## src/rtl/seq_muldiv.sv

```systemverilog
// Iterative signed 16x16 multiply / 16/16 divide (shift-add and restoring), one op at a time.
// Latency: start at edge 0 -> busy from edge 1 -> done pulse at edge WIDTH+2; special divides finish at edge 2.
// Backpressure: start is honoured only in IDLE; pulses while busy or in DONE are dropped, so the pipeline stalls on busy.
//
// Ports:
//   clk, rst_n        clock, asynchronous active-low reset
//   start, op         request (op 0 = signed mul, 1 = signed div), sampled in IDLE only
//   in1, in2          multiplicand/dividend, multiplier/divisor (two's complement)
//   busy, done        busy in RUN/FIX; one-cycle done pulse with results valid
//   result_hi/lo      product[2W-1:W]/[W-1:0], or remainder/quotient
//   div_zero, ovf     divide-by-zero and most-negative / -1 flags, valid with done
module seq_muldiv #(
    parameter int WIDTH = 16,
    parameter int CNT_W = 5
) (
    input  logic             clk,
    input  logic             rst_n,
    input  logic             start,
    input  logic             op,
    input  logic [WIDTH-1:0] in1,
    input  logic [WIDTH-1:0] in2,
    output logic             busy,
    output logic             done,
    output logic [WIDTH-1:0] result_hi,
    output logic [WIDTH-1:0] result_lo,
    output logic             div_zero,
    output logic             ovf
);

    typedef enum logic [1:0] {IDLE, RUN, FIX, DONE} state_t;

    localparam logic [WIDTH-1:0]   ONE_W    = 1;
    localparam logic [2*WIDTH-1:0] ONE_2W   = 1;
    localparam logic [CNT_W-1:0]   ONE_C    = 1;
    localparam logic [CNT_W-1:0]   LAST_CNT = CNT_W'(WIDTH - 1);
    localparam logic [WIDTH-1:0]   MOST_NEG = {1'b1, {(WIDTH-1){1'b0}}};

    state_t             state;
    logic [CNT_W-1:0]   cnt;
    logic               op_q;
    logic               s1_q;
    logic               s2_q;
    logic               spec_q;     // result already set in IDLE, FIX must leave it alone
    logic [WIDTH-1:0]   m_q;        // multiplicand magnitude (mul) or divisor magnitude (div)
    // Accumulator, 2W+1 bits.
    // mul: {carry, partial product hi, multiplier bits shifting out / product lo}
    // div: {partial remainder (W+1), dividend bits shifting out / quotient bits shifting in}
    logic [2*WIDTH:0]   p_q;
    logic [WIDTH-1:0]   res_hi_q;
    logic [WIDTH-1:0]   res_lo_q;
    logic               dz_q;
    logic               ov_q;

    logic [WIDTH-1:0]   abs1;
    logic [WIDTH-1:0]   abs2;
    logic [WIDTH:0]     mul_sum;
    logic [2*WIDTH:0]   mul_next;
    logic [2*WIDTH:0]   div_sh;
    logic [WIDTH+1:0]   div_trial;
    logic [2*WIDTH:0]   div_next;
    logic [2*WIDTH-1:0] prod;
    logic [2*WIDTH-1:0] prod_neg;
    logic [WIDTH-1:0]   quo;
    logic [WIDTH-1:0]   rem;

    always_comb begin
        // Magnitude of the most-negative value wraps to itself, which is the correct unsigned value.
        abs1 = in1[WIDTH-1] ? (~in1 + ONE_W) : in1;
        abs2 = in2[WIDTH-1] ? (~in2 + ONE_W) : in2;

        mul_sum  = {1'b0, p_q[2*WIDTH-1:WIDTH]} + (p_q[0] ? {1'b0, m_q} : {(WIDTH+1){1'b0}});
        mul_next = {1'b0, mul_sum, p_q[WIDTH-1:1]};

        // Shift the remainder/dividend pair left, try subtracting the divisor; a borrow in the
        // top bit means restore (keep the shifted value) and record a 0 quotient bit.
        div_sh    = {p_q[2*WIDTH-1:0], 1'b0};
        div_trial = {1'b0, div_sh[2*WIDTH:WIDTH]} - {2'b00, m_q};
        div_next  = div_trial[WIDTH+1] ? div_sh
                                       : {div_trial[WIDTH:0], div_sh[WIDTH-1:1], 1'b1};

        prod     = p_q[2*WIDTH-1:0];
        prod_neg = ~prod + ONE_2W;
        quo      = p_q[WIDTH-1:0];
        rem      = p_q[2*WIDTH-1:WIDTH];
    end

    always_ff @(posedge clk or negedge rst_n) begin
        if (!rst_n) begin
            state     <= IDLE;
            cnt       <= '0;
            op_q      <= 1'b0;
            s1_q      <= 1'b0;
            s2_q      <= 1'b0;
            spec_q    <= 1'b0;
            m_q       <= '0;
            p_q       <= '0;
            res_hi_q  <= '0;
            res_lo_q  <= '0;
            dz_q      <= 1'b0;
            ov_q      <= 1'b0;
            busy      <= 1'b0;
            done      <= 1'b0;
            result_hi <= '0;
            result_lo <= '0;
            div_zero  <= 1'b0;
            ovf       <= 1'b0;
        end else begin
            // Outputs lag the state by one edge: busy reflects RUN/FIX, done reflects DONE.
            busy <= (state == RUN) || (state == FIX);
            done <= (state == DONE);

            case (state)
                IDLE: begin
                    if (start) begin
                        op_q     <= op;
                        s1_q     <= in1[WIDTH-1];
                        s2_q     <= in2[WIDTH-1];
                        cnt      <= '0;
                        div_zero <= 1'b0;
                        ovf      <= 1'b0;
                        if (op && (in2 == '0)) begin
                            dz_q     <= 1'b1;
                            ov_q     <= 1'b0;
                            spec_q   <= 1'b1;
                            res_lo_q <= '1;
                            res_hi_q <= in1;
                            state    <= FIX;
                        end else if (op && (in1 == MOST_NEG) && (in2 == '1)) begin
                            dz_q     <= 1'b0;
                            ov_q     <= 1'b1;
                            spec_q   <= 1'b1;
                            res_lo_q <= MOST_NEG;
                            res_hi_q <= '0;
                            state    <= FIX;
                        end else begin
                            dz_q   <= 1'b0;
                            ov_q   <= 1'b0;
                            spec_q <= 1'b0;
                            m_q    <= op ? abs2 : abs1;
                            p_q    <= {{(WIDTH+1){1'b0}}, (op ? abs1 : abs2)};
                            state  <= RUN;
                        end
                    end
                end
                RUN: begin
                    p_q <= op_q ? div_next : mul_next;
                    cnt <= cnt + ONE_C;
                    if (cnt == LAST_CNT) begin
                        state <= FIX;
                    end
                end
                FIX: begin
                    if (!spec_q) begin
                        if (op_q) begin
                            res_lo_q <= (s1_q ^ s2_q) ? (~quo + ONE_W) : quo;
                            // Remainder follows the dividend sign (truncating division).
                            res_hi_q <= s1_q ? (~rem + ONE_W) : rem;
                        end else begin
                            {res_hi_q, res_lo_q} <= (s1_q ^ s2_q) ? prod_neg : prod;
                        end
                    end
                    state <= DONE;
                end
                DONE: begin
                    result_hi <= res_hi_q;
                    result_lo <= res_lo_q;
                    div_zero  <= dz_q;
                    ovf       <= ov_q;
                    state     <= IDLE;
                end
                default: state <= IDLE;
            endcase
        end
    end

endmodule

```

## config.mk

```make
export PLATFORM = ihp-sg13g2
export DESIGN_NAME = seq_muldiv
export DESIGN_NICKNAME = d
export VERILOG_FILES = /design/src/rtl/seq_muldiv.sv
export SDC_FILE = /design/constraint.sdc
export NUM_CORES = 1
export LEC_CHECK = 0
export ABC_AREA = 1
export BUFFER_PORTS_ARGS = -buffer_cell sg13g2_buf_2
export CORE_ASPECT_RATIO = 0.9
export CORE_MARGIN = 20
export CORE_UTILIZATION = 65
export CTS_BUF_LIST = sg13g2_buf_16
export DETAILED_ROUTE_END_ITERATION = 12
export PLACE_DENSITY = 0.87
export SETUP_SLACK_MARGIN = 0.15
export SLEW_MARGIN = 5
export SYNTH_ARGS = -nofsm -noshare
export SYNTH_HDL_FRONTEND = slang
export SYNTH_SLANG_ARGS = --single-unit
```

## constraint.sdc

```tcl
create_clock -name clk -period 5.5 [get_ports clk]
set_input_delay 1.1 -clock clk [delete_from_list [all_inputs] [get_ports clk]]
set_output_delay 1.1 -clock clk [all_outputs]
set_load 0.01 [all_outputs]
```

==> Implementation_results.wiki, run 1 <==
{| class="wikitable"
! Metric !! Value
|-
| Placed wire-length estimate after detailed placement || 26,840 µm
|-
| Io pins || 72
|-
| CTS max path bufs || 3
|-
| Number of max-fanout violations in the final report || 1
|-
| Synthesis-to-layout area growth || 17.87%
|-
| Sequential area share after synthesis || 39.91%
|-
| Final worst clock skew || 9.338 ps
|-
| Static leakage power || 473.8 nW
|-
| Number of violations of the max-capacitance limit || 0
|-
| Final weighted congestion in routability-driven placement || 0.5559
|-
| Element type at the critical path start || input pin
|-
| Count of routing violations after the opening detailed-route iteration || 886
|-
| Crit path max-delay family || simple AND/OR/NAND/NOR gates
|-
| Flops & latches, synth || 129
|-
| Net switching component of the power || 2.066 mW
|-
| Wirelength, routed || 39,150 µm
|-
| Average vias per placed instance || 6.800
|-
| Synth area leaders || dfrbpq_1, o21ai_1, nand2_1, a21oi_1, inv_1
|-
| Area inside the core boundary || 0.02358 mm²
|-
| DR pass1 iterations || 5
|-
| Final setup viols || 0
|-
| GRT Util Overall || 13.38%
|-
| Slowest-stage cell, CP || nand3b_1
|-
| Final antenna-violating net count || 0
|-
| Top cells by instance count after synthesis || nand2_1, o21ai_1, a21oi_1
|-
| Clock-pin slew of the registers on the worst-case setup and hold paths || 20 ps
|-
| Initial antenna violation count || 0
|-
| CTS Root Cell || buf_16
|-
| Part of the total power dissipated in combinational logic || 35.5%
|-
| Worst min-delay path class || reg2reg
|-
| Cts bufs inserted || 49
|-
| Final critical path time including I/O delays and setup || 4063 ps
|-
| RSZ-0062 raised after global routing || false
|-
| Critical Path RT || 5660 ps
|-
| Number of max-slew violations in the final report || 0
|-
| Yosys top cell by area || dfrbpq_1
|-
| Wire length of the first global-routing pass || 60,280 µm
|-
| Leftover overflow at the end of global routing || 0
|-
| CTS tree || built
|-
| # rows || 38
|-
| Most used DFF post-synth || dfrbpq_1
|-
| Transition time of the tightest slew-check pin || 438.7 ps
|-
| Violations in the final reports || fanout limit
|-
| Sw Share || 34.63%
|-
| Number of port buffers || 71
|-
| IR Drop Worst-Case VDD || 4.537 mV
|-
| Number of nets produced by synthesis || 1,264
|-
| Most Frequent Cell on Critical Path || nor2_2
|-
| Post-Syn Instances || 1,228
|-
| Number of sinks driven by the clock tree || 129
|-
| Tapcells || 0
|-
| Area of all placed cells without fillers || 0.01867 mm²
|-
| H-tree levels || 5
|-
| Result of the run || complete, but fails checks
|-
| Synth cell types || 33
|-
| Power share of the sequential group || 35.5%
|-
| Top cell type's share of synthesized area || 39.91%
|-
| Fmax || 246.1 MHz
|-
| Data arrival, critical path || 4220 ps
|-
| Buffer and inverter count on the worst path || 11
|-
| Clock latency at the later pin of the worst-skew pair || 290 ps
|-
| Combined flip-flop and latch cell area || 0.006320 mm²
|-
| Final hold violation count || 0
|-
| Number of hold-repair buffers added at the cts stage || 0
|-
| Number of setup buffers added after CTS || 0
|-
| DR WL/cell || 28.66 µm
|-
| Height of the chip || 188.1 µm
|-
| Most numerous cell in the Yosys netlist || nand2_1
|-
| Internal power consumption || 3.900 mW
|-
| Post-cts repair resize count || 0
|-
| Pin count of the biggest net entering global routing || 17
|-
| Highest cell delay on the worst timing path || 220 ps
|-
| Die outline area || 0.03847 mm²
|-
| Cell area reported after detailed placement || 0.01644 mm²
|-
| Via count of the first global-routing pass || 8,818
|-
| Fraction of the cycle the final worst path needs || 73.87%
|-
| CP endpoint kind || register
|-
| Power per standard cell area || 319.6 mW/mm²
|-
| Overall die width || 204.5 µm
|-
| Crit path kind || in2reg
|-
| Footprint of the multi-input gates || 0.007965 mm²
|-
| Post-layout nets || 1,403
|-
| Proportion of layout cells with a drive suffix above 1 || 11.49%
|-
| Setup TNS || 0 ps
|-
| Post-synthesis instance area || 0.01584 mm²
|-
| Initial cell density of the core || 67.16%
|-
| Mapped Avg Cell Area || 12.90 µm²
|-
| Filler Cell Count || 893
|-
| Post-route DRC violation count || 0
|-
| Warnings, synthesis || 1
|-
| Slew margin rel. || 82.50%
|-
| ANT cells || 0
|-
| Power share of the clock group || 29.0%
|-
| Detailed-route via count || 9,289
|-
| Critical path peak fanout || 8
|}
worst min-delay path, cell delays in order, from the launching register on:
cell and delay [ps]:
dfrbpq_1 170, nand2_1 40, o21ai_1 40
cells in the final DEF (no fill, tap or decap), types with 4 or more instances in the layout:
cell type	netlist	layout
dfrbpq_1	129	129
buf_2	13	71
nand2b_1	23	23
o21ai_1	177	177
a221oi_1	11	11
nand3_1	54	54
nand3b_1	12	12
inv_1	132	133
buf_16	0	49
nor3_1	19	19
a22oi_1	24	24
nor2b_1	13	13
buf_1	57	99
a21o_1	4	4
nand2_2	7	7
nor2_1	78	78
xnor2_1	34	34
and3_1	9	9
a21oi_1	144	144
inv_2	7	7
xor2_1	16	16
nor2_2	18	18
nand2_1	219	219
metal layers:
layer	vias up	GRT usage (%)	wire length (µm)	share of wire (%)
Metal5	-	0	102	0.26
Metal4	10	1.092	3467	8.9
Metal3	598	22.02	18220	47
Metal2	4261	31.53	17360	44
Metal1	4420	-	-	-
final cells by class:
cell class,instances,share of cell area [%]
inverter,141,4.238
timing repair buffer,170,7.300
sequential,129,33.86
multi-input combinational,876,42.67
clock buffer,49,11.91
clock inverter,1,0.02916
logic make-up after synthesis:
group           Yosys count  share of synthesized area [%]
simple gates            464                          24.12
compound gates          360                          21.36
buf+inv                 223                          9.797
flops                   129                          39.91
xor+xnor                 50                          4.583
mux                       2                         0.2292
power by group through the flow:
stage | registers [mW] | clock network, mW | logic (mW)
global route | 2.15 | 1.77 | 2.33
detailed placement | 2.10 | 0 | 1.98
finish | 2.12 | 1.73 | 2.12
floorplan | 2.03 | 0 | 1.57
global placement | 2.09 | 0 | 1.92
CTS | 2.11 | 1.72 | 2.06
sequential cells by signal, indices dropped and copies added (netlist names):
signal,cells
result_hi,16
result_lo,16
m_q,16
div_zero,1
ovf,1
s2_q,1
dz_q,1
cnt,5
op_q,1
p_q,32
res_lo_q,16
done,1
busy,1
res_hi_q,16
s1_q,1
state,2
spec_q,1
ov_q,1
metrics by stage:
step	cells	power [mW]	hold slack [ps]	setup slack, ps	utilization [%]
final	1366	5.966	286.0	1437	79.16
after CTS	1366	5.899	288.1	1623	79.16
after global placement	1316	4.007	276.0	1685	69.71
after global routing	1366	6.250	307.1	1307	79.16
after floorplan	1228	3.604	265.9	2492	-
after detailed placement	1316	4.075	280.5	1530	69.71
final timing paths:
check | startpoint | end | slack (ps) | cells after the start
max in group asynchronous | rst_n | result_hi[7]$_DFFE_PN0P_ | 3250 | 6
hold / removal | result_hi[5]$_DFFE_PN0P_ | result_hi[5]$_DFFE_PN0P_ | 290 | 2
hold reg to reg | result_hi[5]$_DFFE_PN0P_ | result_hi[5]$_DFFE_PN0P_ | 290 | 2
setup / recovery | in1[0] | res_hi_q[8]$_DFFE_PN0P_ | 1440 | 30
min in group asynchronous | rst_n | cnt[2]$_DFFE_PN0P_ | 1040 | 1
setup reg to reg | m_q[0]$_DFFE_PN0P_ | p_q[26]$_DFFE_PN0P_ | 2470 | 25
Note: power is estimated with default switching activity, not from simulation.
==> run 2, diff against run 1 <==
--- a/config.mk
+++ b/config.mk
@@ -9,10 +9,10 @@
 export BUFFER_PORTS_ARGS = -buffer_cell sg13g2_buf_2
 export CORE_ASPECT_RATIO = 0.9
 export CORE_MARGIN = 20
-export CORE_UTILIZATION = 65
+export CORE_UTILIZATION = 55
 export CTS_BUF_LIST = sg13g2_buf_16
 export DETAILED_ROUTE_END_ITERATION = 12
-export PLACE_DENSITY = 0.87
+export PLACE_DENSITY = 0.78
 export SETUP_SLACK_MARGIN = 0.15
 export SLEW_MARGIN = 5
 export SYNTH_ARGS = -nofsm -noshare
==> constraint.sdc (replaced) <==
create_clock -name clk -period 3.4 [get_ports clk]
set_input_delay 0.68 -clock clk [delete_from_list [all_inputs] [get_ports clk]]
set_output_delay 0.68 -clock clk [all_outputs]
set_load 0.01 [all_outputs]
==> run 2 against run 1 <==
  * Final cell count up 0.22%
  * Largest cell class unchanged
  * Worst setup slack got worse by 1100 ps
  * The run still ends with fanout limit unresolved
  * Register-to-register slack got worse by 1900 ps
==> Implementation_results.wiki, run 2 (synthesized netlist as in run 1, its figures left out) <==
{| class="wikitable"
! Metric !! Value
|-
| Net switching component of the power || 3.242 mW
|-
| Data arrival, critical path || 3210 ps
|-
| CTS Root Cell || buf_16
|-
| Transition time of the tightest slew-check pin || 414.0 ps
|-
| R2r setup slk || 600 ps
|-
| Min setup slack post-route || 356.7 ps
|-
| GRT Util Overall || 11.23%
|-
| Tapcells || 0
|-
| DR WL/cell || 27.00 µm
|-
| Io pins || 72
|-
| Fraction of the cycle the final worst path needs || 89.51%
|-
| Violations in the final reports || fanout limit
|-
| Detailed-route via count || 8,757
|-
| Proportion of layout cells with a drive suffix above 1 || 11.76%
|-
| Leftover overflow at the end of global routing || 0
|-
| Most Frequent Cell on Critical Path || nor2_2
|-
| Final worst clock skew || 18.00 ps
|-
| Number of violations of the max-capacitance limit || 0
|-
| Number of flip-flops in the largest register || 32
|-
| Slowest-stage cell, CP || nand4_1
|-
| Synthesis-to-layout area growth || 18.09%
|-
| Post-cts repair resize count || 0
|-
| Setup TNS || 0 ps
|-
| H-tree levels || 5
|-
| RSZ-0062 raised after global routing || false
|-
| IR Drop Worst-Case VDD || 12.05 mV
|-
| Post-route DRC violation count || 0
|-
| Result of the run || complete, but fails checks
|-
| Final setup viols || 0
|-
| Leading cell types in the layout, fill and taps excluded || nand2_1, o21ai_1, a21oi_1
|-
| Number of port buffers || 71
|-
| Crit path kind || in2reg
|-
| Post-layout nets || 1,406
|-
| Number of max-fanout violations in the final report || 1
|-
| Overall die width || 218.9 µm
|-
| Area inside the core boundary || 0.02767 mm²
|-
| Number of hold-repair buffers added at the cts stage || 0
|-
| CTS tree || built
|-
| Average vias per placed instance || 6.397
|-
| Final antenna-violating net count || 0
|-
| Worst min-delay path class || reg2reg
|-
| Pin count of the biggest net entering global routing || 17
|-
| Power share of the clock group || 29.1%
|-
| Initial cell density of the core || 57.23%
|-
| Wire length of the first global-routing pass || 57,410 µm
|-
| Element type at the critical path start || input pin
|-
| Placed wire-length estimate after detailed placement || 27,560 µm
|-
| Count of routing violations after the opening detailed-route iteration || 543
|-
| Highest cell delay on the worst timing path || 180 ps
|-
| Clock-pin slew of the registers on the worst-case setup and hold paths || 20 ps
|-
| Slew margin rel. || 83.49%
|-
| Die outline area || 0.04399 mm²
|-
| Clock latency at the later pin of the worst-skew pair || 290 ps
|-
| Worst slack at placement || 184.5 ps
|-
| CTS max path bufs || 3
|-
| DR pass1 iterations || 5
|-
| Final weighted congestion in routability-driven placement || 0.5396
|-
| Height of the chip || 201.0 µm
|-
| Static leakage power || 694.6 nW
|-
| Number of max-slew violations in the final report || 0
|-
| Power per standard cell area || 511.0 mW/mm²
|-
| Critical Path RT || 3560 ps
|-
| Final hold violation count || 0
|-
| Largest register by flop count || p_q
|-
| Number of setup buffers added after CTS || 0
|-
| Final core utilization || 67.58%
|-
| Part of the total power dissipated in combinational logic || 35.2%
|-
| CP endpoint kind || register
|-
| Via count of the first global-routing pass || 8,599
|-
| Total power || 9.556 mW
|-
| # rows || 41
|-
| Sw Share || 33.92%
|-
| ANT cells || 0
|-
| Fmax || 328.6 MHz
|-
| Fin cells || 1,369
|-
| Leading cell type in the layout, fill and taps excluded || nand2_1
|-
| Internal power consumption || 6.313 mW
|-
| Final critical path time including I/O delays and setup || 3043 ps
|-
| Number of sinks driven by the clock tree || 129
|-
| Cts bufs inserted || 49
|-
| Count of placed standard cells including taps || 1,319
|-
| Critical path peak fanout || 8
|-
| Wirelength, routed || 36,960 µm
|-
| Initial antenna violation count || 0
|-
| Power share of the sequential group || 35.7%
|}
-- run 2: cell count changes in the layout (fill, tap and decap cells not counted), sizes merged --
cell,delta
buf,+3
-- run 2: final timing paths --
path,from,endpoint,cells after the start
max,in1[0],res_hi_q[12]$_DFFE_PN0P_,28
min,result_hi[4]$_DFFE_PN0P_,result_hi[4]$_DFFE_PN0P_,2
max reg2reg,m_q[1]$_DFFE_PN0P_,p_q[31]$_DFFE_PN0P_,25
min reg2reg,result_hi[4]$_DFFE_PN0P_,result_hi[4]$_DFFE_PN0P_,2
max in group asynchronous,rst_n,p_q[29]$_DFFE_PN0P_,4
min in group asynchronous,rst_n,spec_q$_DFFE_PN0P_,1
-- run 2: final cells by class --
type                       count  area, µm²
inverter                     141      791.1
multi-input combinational    876       7965
clock buffer                  49       2223
fill                        1370       8972
clock inverter                 1      5.443
timing repair buffer         173       1397
sequential                   129       6320
-- run 2: critical path: cells and delay by family --
family | cells | cell delay [ps]
AOI/OAI and AO/OA | 2 | 220
buffers and inverters | 9 | 690
and+or+nand+nor | 17 | 1580
-- run 2: power groups by stage --
stage / Clock, mW / Sequential, mW / Combinational [mW]
after floorplan: 0 / 3.29 / 2.54
after global placement: 0 / 3.38 / 3.15
after detailed placement: 0 / 3.40 / 3.22
after CTS: 2.78 / 3.40 / 3.30
after global routing: 2.86 / 3.46 / 3.74
final: 2.78 / 3.41 / 3.37
-- run 2: routing by layer --
layer	wire [µm]	up-vias	part of all wire [%]	track usage, %
Metal5	121	-	0.33	0.1023
Metal4	1933	6	5.2	0.6774
Metal3	17920	332	48	19.12
Metal2	16990	3979	46	25.90
Metal1	-	4440	-	-
-- run 2: through the flow --
step / cell area (µm²) / hold WS [ps]
2_1_floorplan: 15840 / 265.9
3_3_place_gp: 16470 / 277.0
3_5_place_dp: 16470 / 281.3
4_1_cts: 18700 / 288.9
5_1_grt: 18700 / 299.2
6_report: 18700 / 287.3
==> run 3, diff against run 2 <==
--- a/config.mk
+++ b/config.mk
@@ -5,14 +5,13 @@
 export SDC_FILE = /design/constraint.sdc
 export NUM_CORES = 1
 export LEC_CHECK = 0
-export ABC_AREA = 1
 export BUFFER_PORTS_ARGS = -buffer_cell sg13g2_buf_2
 export CORE_ASPECT_RATIO = 0.9
 export CORE_MARGIN = 20
-export CORE_UTILIZATION = 55
+export CORE_UTILIZATION = 56
 export CTS_BUF_LIST = sg13g2_buf_16
 export DETAILED_ROUTE_END_ITERATION = 12
-export PLACE_DENSITY = 0.78
+export PLACE_DENSITY = 0.79
 export SETUP_SLACK_MARGIN = 0.15
 export SLEW_MARGIN = 5
 export SYNTH_ARGS = -nofsm -noshare
==> run 3 against run 2 <==
  * The run still ends with fanout limit unresolved
  * Combinational power down 8.3%
  * Die area up 5.6%
  * Register-to-register slack better by 360 ps
  * Sequential power fell by 16%
  * Final area grew 3.3%
  * Clock power is essentially flat
  * Final cell count shrank 7.6%
  * Hold slack got worse by 5.0 ps
  * Maximum frequency rose by 15%
  * Critical endpoint is now res_hi_q[0]$_DFFE_PN0P_
  * Via count decreased by 1.9%
==> Implementation_results.wiki, run 3 <==
{| class="wikitable"
! Metric !! Value
|-
| Crit path kind || in2reg
|-
| Element type at the critical path start || input pin
|-
| Number of sinks driven by the clock tree || 129
|-
| Post-Route Hold Slack || 282.3 ps
|-
| Top cell type's share of synthesized area || 36.63%
|-
| Yosys top cell by area || dfrbpq_1
|-
| Leading cell type in the layout, fill and taps excluded || o21ai_1
|-
| Most numerous cell in the Yosys netlist || o21ai_1
|-
| Top cells by instance count after synthesis || o21ai_1, nand2_1, dfrbpq_1
|-
| Parity-gate share of the synthesized area counting xor and xnor cells || 9.844%
|-
| Initial cell density of the core || 57.44%
|-
| Highest cell delay on the worst timing path || 300 ps
|-
| Buffer and inverter count on the worst path || 3
|-
| Tapcells || 0
|-
| Post-synthesis instance area || 0.01725 mm²
|-
| Synth area leaders || dfrbpq_1, o21ai_1, xnor2_1, nand2_1, mux2_1
|-
| Fraction of the cycle the final worst path needs || 77.62%
|-
| Leading cell types in the layout, fill and taps excluded || o21ai_1, nand2_1, dfrbpq_1
|-
| Transition time of the tightest slew-check pin || 397.1 ps
|-
| IR Drop Worst-Case VDD || 10.56 mV
|-
| Area inside the core boundary || 0.03004 mm²
|-
| Wire length on Metal2 || 18,800 µm
|-
| Initial antenna violation count || 0
|-
| Fmax || 378.9 MHz
|-
| Number of max-slew violations in the final report || 0
|-
| Placed wire-length estimate after detailed placement || 26,900 µm
|-
| Compound-cell area share of the yosys netlist || 17.82%
|-
| Fraction of synthesized area in multiplexers || 5.806%
|-
| Proportion of layout cells with a drive suffix above 1 || 12.09%
|-
| Setup TNS || 0 ps
|-
| Wirelength, routed || 37,430 µm
|-
| Critical Path RT || 3530 ps
|-
| CP Cell Sequence || buf_2 -> or4_1 -> nor4_2 -> nand4_1 -> nor4_2 -> o21ai_1 -> o21ai_1 -> nand2b_2 -> buf_1 -> buf_1 -> o21ai_1
|-
| Detailed-route via count || 8,592
|-
| Post-route DRC violation count || 0
|-
| Sw Share || 32.36%
|-
| Number of nets produced by synthesis || 1,176
|-
| Static leakage power || 820.6 nW
|-
| Internal power consumption || 5.934 mW
|-
| Final hold violation count || 0
|-
| Clock latency at the later pin of the worst-skew pair || 290 ps
|-
| Pin count of the biggest net entering global routing || 17
|-
| Slowest-stage cell, CP || or4_1
|-
| Result of the run || complete, but fails checks
|-
| Final core utilization || 64.34%
|-
| Final weighted congestion in routability-driven placement || 0.5131
|-
| Combinational family with the most area after synthesis || simple AND/OR/NAND/NOR gates
|-
| Post-layout nets || 1,302
|-
| Cts bufs inserted || 49
|-
| Warnings, synthesis || 1
|-
| Wire length of the first global-routing pass || 57,900 µm
|-
| CP endpoint kind || register
|-
| Synthesis-to-layout area growth || 12.01%
|-
| Largest register by flop count || p_q
|-
| Sequential area share after synthesis || 36.63%
|-
| Power share of the sequential group || 32.8%
|-
| Part of the total power dissipated in combinational logic || 35.2%
|-
| Mapped Avg Cell Area || 15.13 µm²
|-
| Power per standard cell area || 454.1 mW/mm²
|-
| DR pass1 iterations || 5
|-
| Final critical path time including I/O delays and setup || 2639 ps
|-
| Filler Cell Count || 1,448
|-
| Number of violations of the max-capacitance limit || 0
|-
| Slew margin rel. || 84.16%
|-
| CTS tree || built
|-
| GRT Util Overall || 10.74%
|-
| Die outline area || 0.04647 mm²
|-
| Final antenna-violating net count || 0
|-
| Violations in the final reports || fanout limit
|-
| Metal4 routed WL || 1622 µm
|-
| Synth cell types || 42
|-
| Flops & latches, synth || 129
|-
| Critical path peak fanout || 7
|-
| Via count of the first global-routing pass || 8,416
|-
| Number of hold-repair buffers added at the cts stage || 0
|-
| CTS Root Cell || buf_16
|-
| Simple-gate share of the synthesized area || 19.09%
|-
| Average vias per placed instance || 6.792
|-
| DR WL/cell || 29.59 µm
|-
| Worst min-delay path class || reg2reg
|-
| Power share of the clock group || 32.0%
|-
| Number of port buffers || 71
|-
| Most used DFF post-synth || dfrbpq_1
|-
| Leftover overflow at the end of global routing || 0
|-
| Data arrival, critical path || 2770 ps
|-
| Most Frequent Cell on Critical Path || o21ai_1
|-
| Clock-pin slew of the registers on the worst-case setup and hold paths || 20 ps
|-
| Post-cts repair resize count || 0
|-
| Post-Syn Instances || 1,140
|-
| Crit path max-delay family || simple AND/OR/NAND/NOR gates
|-
| Count of routing violations after the opening detailed-route iteration || 478
|-
| Number of max-fanout violations in the final report || 1
|-
| RSZ-0062 raised after global routing || false
|-
| Net switching component of the power || 2.839 mW
|-
| Final worst clock skew || 14.77 ps
|-
| # rows || 43
|-
| Io pins || 72
|-
| Final setup viols || 0
|-
| Overall die width || 225.0 µm
|-
| Number of flip-flops in the largest register || 32
|-
| CTS max path bufs || 3
|-
| ANT cells || 0
|-
| Height of the chip || 206.5 µm
|-
| Amount of wire on Metal3 after detailed routing || 16,880 µm
|-
| Number of setup buffers added after CTS || 0
|-
| H-tree levels || 5
|}
## run 3: power groups by stage
stage / clock, mW / combinational (mW) / sequential [mW]
6_report: 2.81 / 3.09 / 2.88
3_3_place_gp: 0 / 2.92 / 2.87
4_1_cts: 2.82 / 3.03 / 2.87
2_1_floorplan: 0 / 2.80 / 2.67
5_1_grt: 2.89 / 3.39 / 2.91
3_5_place_dp: 0 / 3.00 / 2.88
## run 3: worst paths after layout
check	from	to	slack (ps)	cells after the start
hold reg to reg	res_hi_q[3]$_DFFE_PN0P_	res_hi_q[3]$_DFFE_PN0P_	280	2
min in group asynchronous	rst_n	result_hi[9]$_DFFE_PN0P_	850	2
max in group asynchronous	rst_n	cnt[0]$_DFFE_PN0P_	1910	4
setup / recovery	in1[0]	res_hi_q[0]$_DFFE_PN0P_	760	11
setup reg to reg	p_q[0]$_DFFE_PN0P_	res_hi_q[14]$_DFFE_PN0P_	960	11
hold / removal	res_hi_q[3]$_DFFE_PN0P_	res_hi_q[3]$_DFFE_PN0P_	280	2
## run 3: final cells by class
cell class	instances	area, µm²	area share [%]
clock inverter	1	5.443	0.02817
inverter	39	223.2	1.155
timing repair buffer	187	1486	7.689
clock buffer	49	2223	11.50
sequential	129	6320	32.70
multi-input combinational	860	9068	46.93
## run 3: per-layer routing
metal / share of wire, % / up-vias / global-route usage, %
Metal5: 0.35 / - / 0.03702
Metal4: 4.3 / 8 / 0.1629
Metal3: 45 / 323 / 17.30
Metal2: 50 / 3986 / 26.56
Metal1: - / 4275 / -
## run 3: logic make-up after synthesis
logic type / count (synthesis)
DFF: 129
AOI/OAI and AO/OA: 311
muxes: 55
buffers and inverters: 151
xor gates and xnor gates: 117
and+or+nand+nor: 377
## run 3: through the flow
stage          total power, mW  cells  area [µm²]  worst slack, ps
3_3_place_gp             5.797   1215       17100            751.0
5_1_grt                  9.193   1265       19330            610.3
4_1_cts                  8.715   1265       19330            812.3
6_report                 8.775   1265       19330            760.9
3_5_place_dp             5.876   1215       17100            595.7
2_1_floorplan            5.470   1140       17250             1140
## run 3: worst reg2reg max path, stage by stage, from the launching register on
cell and delay (ps):
dfrbpq_1 260, or4_1 310, nor4_2 180, nand2b_2 120, or4_1 250, o21ai_1 310, buf_1 240, nand2_2 160
nor2b_2 80, xnor2_1 100, a22oi_1 140, o21ai_1 150
